--- src/rtl/player_hit_judge.sv ---
// player_hit_judge: player/enemy-bullet collision, health, invulnerability and explosion sequencing
module player_hit_judge #(
  parameter int PLANE_W      = 50,
  parameter int PLANE_H      = 40,
  parameter int BULLET_W     = 10,
  parameter int BULLET_H     = 10,
  parameter int MAX_HEALTH   = 3,
  parameter int INVULN_TICKS = 60,
  parameter int FRAME_TICKS  = 8,
  parameter int BOOM_FRAMES  = 4
) (
  input  logic       clk,
  input  logic       rst,
  input  logic       tick,
  input  logic [9:0] p_x,
  input  logic [9:0] p_y,
  input  logic [9:0] eb_x,
  input  logic [9:0] eb_y,
  input  logic       ebullet_en,
  input  logic       player_en,
  output logic       hit,
  output logic [2:0] health,
  output logic       invuln,
  output logic       boom,
  output logic [1:0] boom_frame,
  output logic       dead
);
  typedef enum logic [2:0] {IDLE, ALIVE, INVULN, BOOM, DEAD} state_t;
  localparam int IW = $clog2(INVULN_TICKS + 1);
  localparam int FW = $clog2(FRAME_TICKS + 1);
  state_t state, state_n;
  logic [2:0] health_n;
  logic hit_n, coll, qhit;
  logic [IW-1:0] inv_cnt, inv_n;
  logic [FW-1:0] tcnt, tcnt_n;
  logic [1:0] frame, frame_n;
  assign coll = ({1'b0, eb_x} + 11'(BULLET_W) > {1'b0, p_x}) && ({1'b0, eb_x} < {1'b0, p_x} + 11'(PLANE_W)) &&
                ({1'b0, eb_y} + 11'(BULLET_H) > {1'b0, p_y}) && ({1'b0, eb_y} < {1'b0, p_y} + 11'(PLANE_H));
  assign qhit = coll && ebullet_en && player_en && state == ALIVE;
  always_comb begin
    state_n  = state;
    health_n = health;
    hit_n    = 1'b0;
    inv_n    = inv_cnt;
    tcnt_n   = tcnt;
    frame_n  = frame;
    case (state)
      IDLE: state_n = player_en ? ALIVE : IDLE;
      ALIVE: if (qhit) begin
        hit_n = 1'b1;
        if (health > 3'd1) begin
          health_n = health - 3'd1;
          inv_n    = IW'(INVULN_TICKS);
          state_n  = INVULN;
        end else begin
          health_n = 3'd0;
          tcnt_n   = '0;
          frame_n  = 2'd0;
          state_n  = BOOM;
        end
      end
      INVULN: if (player_en && tick) begin
        inv_n   = inv_cnt - 1'b1;
        state_n = inv_cnt == IW'(1) ? ALIVE : INVULN;
      end
      BOOM: if (tick) begin
        if (tcnt == FW'(FRAME_TICKS - 1)) begin
          tcnt_n = '0;
          if (frame == 2'(BOOM_FRAMES - 1)) state_n = DEAD;
          else frame_n = frame + 2'd1;
        end else tcnt_n = tcnt + 1'b1;
      end
      DEAD: state_n = DEAD;
      default: state_n = IDLE;
    endcase
  end
  always_ff @(posedge clk) begin
    if (rst) begin
      state   <= IDLE;
      health  <= 3'(MAX_HEALTH);
      hit     <= 1'b0;
      inv_cnt <= '0;
      tcnt    <= '0;
      frame   <= 2'd0;
    end else begin
      state   <= state_n;
      health  <= health_n;
      hit     <= hit_n;
      inv_cnt <= inv_n;
      tcnt    <= tcnt_n;
      frame   <= frame_n;
    end
  end
  assign invuln     = state == INVULN;
  assign boom       = state == BOOM;
  assign dead       = state == DEAD;
  assign boom_frame = boom ? frame : 2'd0;
endmodule

--- config.mk ---
export PLATFORM = asap7
export DESIGN_NAME = player_hit_judge
export DESIGN_NICKNAME = d
export VERILOG_FILES = /design/src/rtl/player_hit_judge.sv
export SDC_FILE = /design/constraint.sdc
export NUM_CORES = 1
export LEC_CHECK = 0
export BUFFER_PORTS_ARGS = -buffer_cell BUFx2_ASAP7_75t_R
export CORE_ASPECT_RATIO = 1.5
export CORE_MARGIN = 1.5
export CORE_UTILIZATION = 60
export CORNER = TC
export CTS_CLUSTER_SIZE = 8
export DETAILED_ROUTE_END_ITERATION = 16
export GPL_TIMING_DRIVEN = 0
export PLACE_DENSITY = 0.83
export SLEW_MARGIN = 20
export SYNTH_ARGS = -nofsm -noshare
export SYNTH_HDL_FRONTEND = slang
export SYNTH_SLANG_ARGS = --single-unit
export TNS_END_PERCENT = 20
--- constraint.sdc ---
# times in ps, capacitances in fF
create_clock -name clk -period 1230 [get_ports clk]
set_input_delay 184.5 -clock clk [delete_from_list [all_inputs] [get_ports clk]]
set_output_delay 184.5 -clock clk [all_outputs]
set_load 5 [all_outputs]
==> results.json, run 1 <==
{
  "layout_common_cells": "INVx1, BUFx2, AND3x1, XNOR2x2, AO21x1",
  "postRouteAntennaNets": 0,
  "topRoutingLayerUsed": "M5",
  "clock-sinks": 19,
  "die_h_um": 13.8,
  "start_kind": "primary input",
  "period_needed_ps": 584,
  "syn-cell-area_um2": 46.4,
  "die_w_um": 10.2,
  "slew_violations": 0,
  "first_global_vias": 3667,
  "synth_compound_area_share_pct": 31.8,
  "area_growth_pct": 10.6,
  "crit_required_ps": 1264,
  "synth-adder-area-share_pct": 1.01,
  "initial_core_util_pct": 61.8,
  "instances_no_fill": 522,
  "via_per_inst": 7.16,
  "cp_top_family": "simple AND/OR/NAND/NOR gates",
  "pwr-share-seq_pct": 28.0,
  "cts_tree": "done",
  "wl_m2_um": 285,
  "crit_fanout": 10,
  "hold_buffers": 0,
  "maxCapViolCount": 0,
  "detail_route.wl_per_cell_um": 1.74,
  "via_count": 3737,
  "cts.path.max_buffers": 2,
  "cp.buffers_inverters": 3,
  "synth_cell_type_count": 47,
  "grt_use_total_pct": 7.72,
  "rsz0062_at_grt": "no",
  "dp.cells": 518,
  "final_common_cell": "INVx1",
  "switchingPower_uw": 37.9,
  "finalSetupViolCount": 0,
  "ir_worst_vdd_mv": 0.459,
  "io-pin-count": 54,
  "cts.htree.levels": 1,
  "cp.depth": 14,
  "crit_path_end": "frame[1]$_SDFFE_PP0P_",
  "regToRegEndpoint": "frame[1]$_SDFFE_PP0P_",
  "crit_type": "in2reg",
  "grt_pass1_wl_um": 1490,
  "finalSetupTns_ps": 0,
  "fin_nets": 491,
  "hold_class": "reg2reg",
  "avgSynthCellArea_um2": 0.114,
  "finalInstanceArea_um2": 51.3,
  "fin_total_pwr_uw": 92.9,
  "drc": 0,
  "ys_seq_area_share_pct": 11.9,
  "ys.flop_type": "DFFHQNx1",
  "ctsResizeCount": 0,
  "p_sw_share_pct": 40.8,
  "cp_slowest_cell": "OR5x1",
  "p_int_uw": 54.9,
  "grt_start_max_net_pins": 11,
  "yosys_warnings": 1,
  "path_clk_slew_ps": 35,
  "ys_ff_latch": 19,
  "insertedDiodeCount": 0,
  "synth_xor_area_share_pct": 12.2,
  "worstReg2RegStart": "state[0]$_SDFFE_PP0P_",
  "hold_slack_ps": 60.0,
  "reg2reg_slack_ps": 795,
  "drtIter0Drc": 101,
  "routabilityCongestion": 0.545,
  "drive_gt1_share_pct": 42.8,
  "worstPathArrival_ps": 618,
  "coreArea_um2": 75.1,
  "overflow": 0,
  "firstDrtPassIters": 4,
  "skew_ps": 4.35,
  "dr_wl_m3_um": 515,
  "post-route-period-util_pct": 47.5,
  "reg2regPathDepth": 11,
  "clockRootBuffer": "BUFx2",
  "clock_latency_ps": 47,
  "slowest_delay_ps": 51,
  "leakage_nw": 41.2,
  "fp.dieArea_um2": 140,
  "row_count": 39,
  "comb_power_share_pct": 62.1,
  "end_kind": "flip-flop",
  "max_slew.worst_pin.slew_ps": 72.4,
  "placed_cell_area_um2": 51.0,
  "path_cells": "BUFx2 -> BUFx2 -> NAND3x1 -> OR3x1 -> NOR2x1 -> FAx1 -> AOI211x1 -> AO32x1 -> AO211x2 -> OR5x1 -> BUFx6f -> OA21x2 -> OR5x1 -> AOI21x1",
  "hold_viol": 0,
  "outcome": "finished clean",
  "power_density_nw_per_um2": 1810,
  "numCtsBuffers": 3,
  "synth_comb_area_leader": "simple AND/OR/NAND/NOR gates",
  "p_clk_share_pct": 9.9,
  "post-dp-hpwl_um": 761,
  "syn_nets": 454,
  "synthSimpleGateAreaFrac_pct": 31.9,
  "cts_setup_buffers": 0,
  "synthArstFlopShare_pct": 0,
  "wirelength_um": 907,
  "m4_length_um": 76,
  "numPortBuffers": 32,
  "max_freq_ghz": 1.71,
  "slew_headroom_pct": 77.4,
  "synthCells": 408,
  "startpoint": "eb_x[4]"
}
-- flip-flops by register name (all words and copies together), names as in the netlist --
signal	flops
frame	2
inv_cnt	6
hit	1
health	3
tcnt	4
state	3
-- worst min-delay path by stage --
| stage | to | slack [ps] | start | cells after the start |
|---|---|---|---|---|
| after CTS | tcnt[3]$_SDFFE_PP0P_ | 61 | tcnt[3]$_SDFFE_PP0P_ | 2 |
| after detailed placement | tcnt[3]$_SDFFE_PP0P_ | 62 | tcnt[3]$_SDFFE_PP0P_ | 2 |
| after floorplan | tcnt[3]$_SDFFE_PP0P_ | 57 | tcnt[3]$_SDFFE_PP0P_ | 2 |
| final | tcnt[3]$_SDFFE_PP0P_ | 60 | tcnt[3]$_SDFFE_PP0P_ | 2 |
| after global placement | tcnt[3]$_SDFFE_PP0P_ | 60 | tcnt[3]$_SDFFE_PP0P_ | 2 |
| after global routing | tcnt[3]$_SDFFE_PP0P_ | 63 | tcnt[3]$_SDFFE_PP0P_ | 2 |
-- per-stage QoR --
step | util, % | worst slack [ps]
5_1_grt | 68.4 | 634
3_3_place_gp | 68.0 | 602
2_1_floorplan | - | 642
6_report | 68.4 | 646
3_5_place_dp | 68.0 | 594
4_1_cts | 68.4 | 647
-- synth_stat cells (2+ instances only) --
library cell   n  area, um2
AND2x2        21       1.84
OR3x1         14       1.22
XOR2x2         8       1.28
OA21x2        18       1.84
NAND2x1       20       1.75
OA211x2       14       1.63
XNOR2x2       24       3.85
AO222x2        3      0.525
BUFx4          2      0.204
OR5x1          3      0.350
OR2x2         12       1.05
BUFx3          5      0.437
BUFx4f         2      0.233
MAJx2          2      0.262
OA22x2         4      0.583
AND3x1        31       2.71
NOR2x1        15       1.31
AO211x2        2      0.467
AO21x1        23       2.01
OA31x2         3      0.656
OAI21x1        9       1.05
BUFx6f         8       1.17
XNOR2x1        3      0.525
OR4x1          9      0.919
INVx1         54       2.36
AO31x2         3      0.700
AND4x2         5      0.583
AO221x1        7       1.02
BUFx2         11      0.802
NAND3x1        5      0.802
AND4x1         9      0.919
AO32x1         7      0.816
AOI22x1        2      0.292
OR4x2          2      0.233
AOI211x1       7       1.22
AOI21x1        8      0.933
DFFHQNx1      19       5.54
NOR3x1         5      0.802
-- metal layers --
layer	up-vias	global-route usage, %
M2	2003	13.5
M5	0	2.08
M3	186	19.0
M1	1519	-
M4	29	2.07
M7	-	0
M6	0	0
-- tightest hold or removal path, stage by stage, from the launching register on --
cell and delay, ps:
DFFHQNx1 53, INVx1 10, AND3x1 16
-- cells by family after synthesis --
group,Yosys count
buf+inv,82
simple gates,153
flops,19
xor+xnor,35
compound gates,116
fa+ha+maj,3
-- power groups by stage --
stage | clock network, mW | logic, mW | registers (mW)
finish | 0.00916 | 0.0577 | 0.0260
global route | 0.00965 | 0.0599 | 0.0263
CTS | 0.00907 | 0.0575 | 0.0260
detailed placement | 0 | 0.0573 | 0.0269
global placement | 0 | 0.0565 | 0.0268
floorplan | 0 | 0.0501 | 0.0265
-- layout make-up --
| class | count | area [um2] |
|---|---|---|
| plain buffers | 28 | 2.84 |
| clock buffers | 4 | 0.292 |
| fillers | 435 | 23.7 |
| inverters | 54 | 2.36 |
| multi-input cells | 307 | 35.7 |
| flip-flops and latches | 19 | 5.54 |
| well taps | 78 | 2.27 |
| repair buffers | 32 | 2.33 |
(Power assumes the default switching activity.)
==> run 2: changes to the inputs <==
--- a/config.mk
+++ b/config.mk
@@ -8,12 +8,12 @@
 export BUFFER_PORTS_ARGS = -buffer_cell BUFx2_ASAP7_75t_R
 export CORE_ASPECT_RATIO = 1.5
 export CORE_MARGIN = 1.5
-export CORE_UTILIZATION = 60
+export CORE_UTILIZATION = 59
 export CORNER = TC
 export CTS_CLUSTER_SIZE = 8
 export DETAILED_ROUTE_END_ITERATION = 16
 export GPL_TIMING_DRIVEN = 0
-export PLACE_DENSITY = 0.83
+export PLACE_DENSITY = 0.81
 export SLEW_MARGIN = 20
 export SYNTH_ARGS = -nofsm -noshare
 export SYNTH_HDL_FRONTEND = slang
==> constraint.sdc (replaced) <==
# times in ps, capacitances in fF
create_clock -name clk -period 550 [get_ports clk]
set_input_delay 82.5 -clock clk [delete_from_list [all_inputs] [get_ports clk]]
set_output_delay 82.5 -clock clk [all_outputs]
set_load 5 [all_outputs]
==> run 2 against run 1 <==
Against the previous run: design area did not move; via count fell by 3.1%; critical path depth did not move; sequential cell count did not move; final cell count did not move; core utilization fell by 0.51 points; sequential power rose by 120%; routed wire length fell by 4.3%; first-iteration DRC count fell by 23%; die area rose by 1.3%; worst hold slack got worse by 13 ps; largest cell class unchanged; largest power group unchanged.
==> results.json, run 2 (synthesized netlist as in run 1, its figures left out) <==
{
  "post-dp-hpwl_um": 738,
  "reg2reg_slack_ps": 125,
  "grt_start_max_net_pins": 11,
  "finalSetupViolCount": 0,
  "crit_type": "in2reg",
  "cts.htree.levels": 1,
  "maxCapViolCount": 0,
  "worstReg2RegStart": "state[0]$_SDFFE_PP0P_",
  "cts_tree": "done",
  "via_per_inst": 6.93,
  "drive_gt1_share_pct": 42.8,
  "finalSetupTns_ps": 0,
  "clockRootBuffer": "BUFx2",
  "regMostFlops": "inv_cnt",
  "slew_headroom_pct": 79.6,
  "crit_required_ps": 584,
  "hold_class": "in2reg",
  "pwr-share-seq_pct": 28.2,
  "grt_use_total_pct": 7.45,
  "max_slew.worst_pin.slew_ps": 65.3,
  "die_w_um": 10.2,
  "p_clk_share_pct": 9.8,
  "hold_buffers": 0,
  "skew_ps": 3.60,
  "hold_viol": 0,
  "start_kind": "primary input",
  "leakage_nw": 41.2,
  "wirelength_um": 868,
  "drc": 0,
  "rsz0062_at_grt": "no",
  "placed_cell_area_um2": 51.0,
  "max_freq_ghz": 2.12,
  "fp.dieArea_um2": 142,
  "dr_wl_m3_um": 485,
  "first_global_vias": 3571,
  "firstDrtPassIters": 4,
  "area_growth_pct": 10.6,
  "slew_violations": 0,
  "m4_length_um": 62,
  "cts_setup_buffers": 0,
  "ir_worst_vdd_mv": 1.11,
  "via_count": 3620,
  "min_to": "frame[1]$_SDFFE_PP0P_",
  "io-pin-count": 54,
  "reg2regPathDepth": 11,
  "routabilityCongestion": 0.549,
  "p_sw_share_pct": 40.6,
  "switchingPower_uw": 83.8,
  "fin_nets": 491,
  "end_kind": "flip-flop",
  "grt_pass1_wl_um": 1470,
  "numCtsBuffers": 3,
  "period_needed_ps": 471,
  "numPortBuffers": 32,
  "hold_depth": 2,
  "power_density_nw_per_um2": 4030,
  "detail_route.wl_per_cell_um": 1.66,
  "insertedDiodeCount": 0,
  "topRoutingLayerUsed": "M5",
  "top_regs": "inv_cnt (6), tcnt (4)",
  "crit_fanout": 10,
  "post-route-period-util_pct": 85.6,
  "path_clk_slew_ps": 33,
  "die_h_um": 13.9,
  "layout_common_cells": "INVx1, BUFx2, AND3x1, XNOR2x2, AO21x1",
  "clock_latency_ps": 47,
  "drtIter0Drc": 78,
  "worstPathArrival_ps": 505,
  "final_common_cell": "INVx1",
  "clock-sinks": 19,
  "outcome": "finished clean",
  "regToRegEndpoint": "frame[1]$_SDFFE_PP0P_",
  "wl_m2_um": 291,
  "overflow": 0,
  "p_int_uw": 123,
  "coreArea_um2": 75.6,
  "comb_power_share_pct": 62.0,
  "row_count": 39,
  "largest_reg_flops": 6,
  "ctsResizeCount": 0,
  "cts.path.max_buffers": 2,
  "initial_core_util_pct": 61.4,
  "worstHoldStart": "rst",
  "finalInstanceArea_um2": 51.3,
  "postRouteAntennaNets": 0
}
==> run 2: cell counts in the layout (fill, tap and decap cells not counted) <==
No cell type changed its count.
==> run 2: power by group through the flow <==
stage	Sequential, mW	Combinational, mW	Clock, mW
final	0.0583	0.128	0.0203
after global routing	0.0589	0.134	0.0213
after CTS	0.0583	0.128	0.0201
after detailed placement	0.0602	0.128	0
after global placement	0.0600	0.126	0
after floorplan	0.0593	0.112	0
==> run 2: worst max path at each step <==
stage                       start  depth (start not counted)  slack, ps                     to
after floorplan           eb_x[4]                         13         64  frame[1]$_SDFFE_PP0P_
after global placement    eb_x[4]                         14         28  frame[1]$_SDFFE_PP0P_
after detailed placement  eb_x[4]                         14         26  frame[1]$_SDFFE_PP0P_
after CTS                 eb_x[4]                         14         80  frame[1]$_SDFFE_PP0P_
after global routing      eb_x[4]                         14         65  frame[1]$_SDFFE_PP0P_
final                     eb_x[4]                         14         79  frame[1]$_SDFFE_PP0P_
==> run 2: metrics by stage <==
step / power (mW) / std cells / util (%) / hold slack, ps / worst slack (ps)
global route: 0.214 / 522 / 67.9 / 45.9 / 64.7
global placement: 0.186 / 518 / 67.5 / 59.7 / 27.7
floorplan: 0.171 / 408 / - / 57.5 / 64.1
detailed placement: 0.188 / 518 / 67.5 / 59.9 / 25.5
CTS: 0.206 / 522 / 67.9 / 46.5 / 79.6
finish: 0.207 / 522 / 67.9 / 46.8 / 79.3
==> run 2: area by class of cell <==
cell class / instances / area, um2
Multi-Input combinational cell: 307 / 35.7
Fill cell: 456 / 24.3
Sequential cell: 19 / 5.54
Buffer: 28 / 2.84
Inverter: 54 / 2.36
Timing Repair Buffer: 32 / 2.33
Tap cell: 78 / 2.27
Clock buffer: 4 / 0.292
==> run 2: worst max-delay path, stage by stage <==
cell      delay [ps]
BUFx2             17
BUFx2             35
NAND3x1           17
OR3x1             39
NOR2x1            17
FAx1              44
AOI211x1          23
AO32x1            36
AO211x2           23
OR5x1             47
BUFx6f            26
OA21x2            31
OR5x1             50
AOI21x1           13
==> run 2: routing by layer <==
metal	GRT usage, %	vias up
M1	-	1520
M7	0	-
M6	0	0
M3	17.9	153
M2	13.8	1914
M4	1.94	33
M5	1.78	0
==> run 3: changes to the inputs <==
==> constraint.sdc (replaced) <==
# times in ps, capacitances in fF
create_clock -name clk -period 440 [get_ports clk]
set_input_delay 66 -clock clk [delete_from_list [all_inputs] [get_ports clk]]
set_output_delay 66 -clock clk [all_outputs]
set_load 5 [all_outputs]
==> run 3 against run 2 <==
Against the previous run: clock skew up 0.41 ps; sequential cell count is the same; die area is the same; first-iteration DRC count is 19% higher; design area up 2.0%; final cell count up 0.96%; core utilization rose by 1.4 points; critical path depth unchanged; clock power rose by 24%; largest power group unchanged.
==> results.json, run 3 (synthesized netlist as in run 1, its figures left out) <==
{
  "grt_use_total_pct": 7.65,
  "ir_worst_vdd_mv": 1.35,
  "regMostFlops": "inv_cnt",
  "hold_viol": 0,
  "fin_util_pct": 69.2,
  "via_count": 3774,
  "insertedDiodeCount": 0,
  "clock_latency_ps": 47,
  "area_growth_pct": 12.8,
  "max_slew.worst_pin.slew_ps": 66.4,
  "grt_start_max_net_pins": 11,
  "cts.htree.levels": 1,
  "m4_length_um": 66,
  "row_count": 39,
  "post-dp-hpwl_um": 759,
  "crit_type": "in2reg",
  "finalSetupViolCount": 0,
  "post-route-period-util_pct": 97.5,
  "drc": 0,
  "rsz0062_at_grt": "no",
  "cp.buffers_inverters": 3,
  "detail_route.wl_per_cell_um": 1.71,
  "io-pin-count": 54,
  "clockRootBuffer": "BUFx2",
  "leakage_nw": 43.3,
  "cp_top_family": "simple AND/OR/NAND/NOR gates",
  "fp.dieArea_um2": 142,
  "placed_cell_area_um2": 51.6,
  "skew_ps": 4.01,
  "fill_cells": 422,
  "wirelength_um": 901,
  "finalInstanceArea_um2": 52.4,
  "die_w_um": 10.2,
  "routabilityCongestion": 0.591,
  "die_h_um": 13.9,
  "numPortBuffers": 32,
  "hold_slack_ps": 30.9,
  "slowest_delay_ps": 51,
  "wl_m2_um": 293,
  "period_needed_ps": 429,
  "firstDrtPassIters": 4,
  "initial_core_util_pct": 61.4,
  "cts_tree": "done",
  "max_freq_ghz": 2.33,
  "startpoint": "eb_x[4]",
  "dr_wl_m3_um": 496,
  "end_kind": "flip-flop",
  "drtIter0Drc": 93,
  "via_per_inst": 7.16,
  "top_regs": "inv_cnt (6), tcnt (4)",
  "overflow": 0,
  "worstHoldStart": "rst",
  "hold_class": "in2reg",
  "slew_violations": 0,
  "drive_gt1_share_pct": 43.4,
  "coreArea_um2": 75.6,
  "power_density_nw_per_um2": 4970,
  "crit_required_ps": 474,
  "clock-sinks": 19,
  "fin_nets": 496,
  "reg2reg_slack_ps": 13,
  "worstPathArrival_ps": 463,
  "first_global_vias": 3547,
  "outcome": "finished clean",
  "path_clk_slew_ps": 33,
  "layout_common_cells": "INVx1, BUFx2, AND3x1, XNOR2x2, AO21x1",
  "path_cells": "BUFx3 -> BUFx6f -> NAND3x1 -> OR3x1 -> NOR2x1 -> FAx1 -> AOI211x1 -> AO32x1 -> AO211x2 -> OR5x1 -> BUFx6f -> OA21x2 -> OR5x1 -> AOI21x1",
  "final_common_cell": "INVx1",
  "slew_headroom_pct": 79.3,
  "postRouteAntennaNets": 0,
  "largest_reg_flops": 6,
  "numCtsBuffers": 3,
  "maxCapViolCount": 0,
  "worstReg2RegStart": "state[0]$_SDFFE_PP0P_",
  "cp_slowest_cell": "OR5x1",
  "cts.path.max_buffers": 2,
  "grt_pass1_wl_um": 1480,
  "crit_fanout": 6,
  "start_kind": "primary input"
}
run 3: cell types whose count changed in the layout (fill, tap and decap cells not counted), sizes merged:
cell,change
BUF,+5
run 3: final cells by class:
class | count | area (um2) | share of cell area (%)
flip-flops and latches | 19 | 5.54 | 10.6
inverters | 54 | 2.36 | 4.51
well taps | 78 | 2.27 | 4.34
repair buffers | 37 | 2.84 | 5.43
plain buffers | 28 | 3.37 | 6.43
multi-input cells | 307 | 35.7 | 68.1
clock buffers | 4 | 0.292 | 0.557
run 3: report_power, final:
group / leakage (nW) / switching [mW] / total (mW) / internal, mW
registers: 4.18 / 0.00893 / 0.0731 / 0.0642
logic: 38.8 / 0.0804 / 0.162 / 0.0817
clock network: 0.273 / 0.0158 / 0.0251 / 0.00929
run 3: worst register-to-register path: stages, from the launching register on:
cell      delay, ps
DFFHQNx1         68
INVx1            30
AND3x1           50
AND3x1           35
NAND2x1          10
AO221x1          32
AO211x2          24
OR5x1            51
BUFx6f           24
BUFx3            23
OR4x2            47
NAND3x1          19
run 3: metal layers:
metal	up-vias	track usage, %	share of wire [%]
M5	0	2.73	4.9
M1	1529	-	-
M2	2021	13.9	33
M3	182	18.0	55
M4	42	1.76	7.3
M6	0	0	0
M7	-	0	0
run 3: what timing repair did:
action	in CTS	in global routing
gates resized for setup	0	1
endpoints found under the setup margin	0	4
hold buffers	0	0
setup buffers	0	5
run 3: final timing paths:
check,cells past startpoint,to
worst min-delay path,2,frame[1]$_SDFFE_PP0P_
worst max-delay path,14,frame[1]$_SDFFE_PP0P_
worst max register to register,11,health[1]$_SDFFE_PP1P_
worst min register to register,2,tcnt[3]$_SDFFE_PP0P_
run 3: metrics by stage:
stage	std cells	setup TNS (ps)	worst slack [ps]	power, mW
6_report	527	0	11.0	0.260
5_1_grt	527	0	1.69	0.269
4_1_cts	522	0	1.05	0.259
3_5_place_dp	518	-407	-53.0	0.236
3_3_place_gp	518	-349	-47.2	0.234
2_1_floorplan	408	-21.3	-9.59	0.216
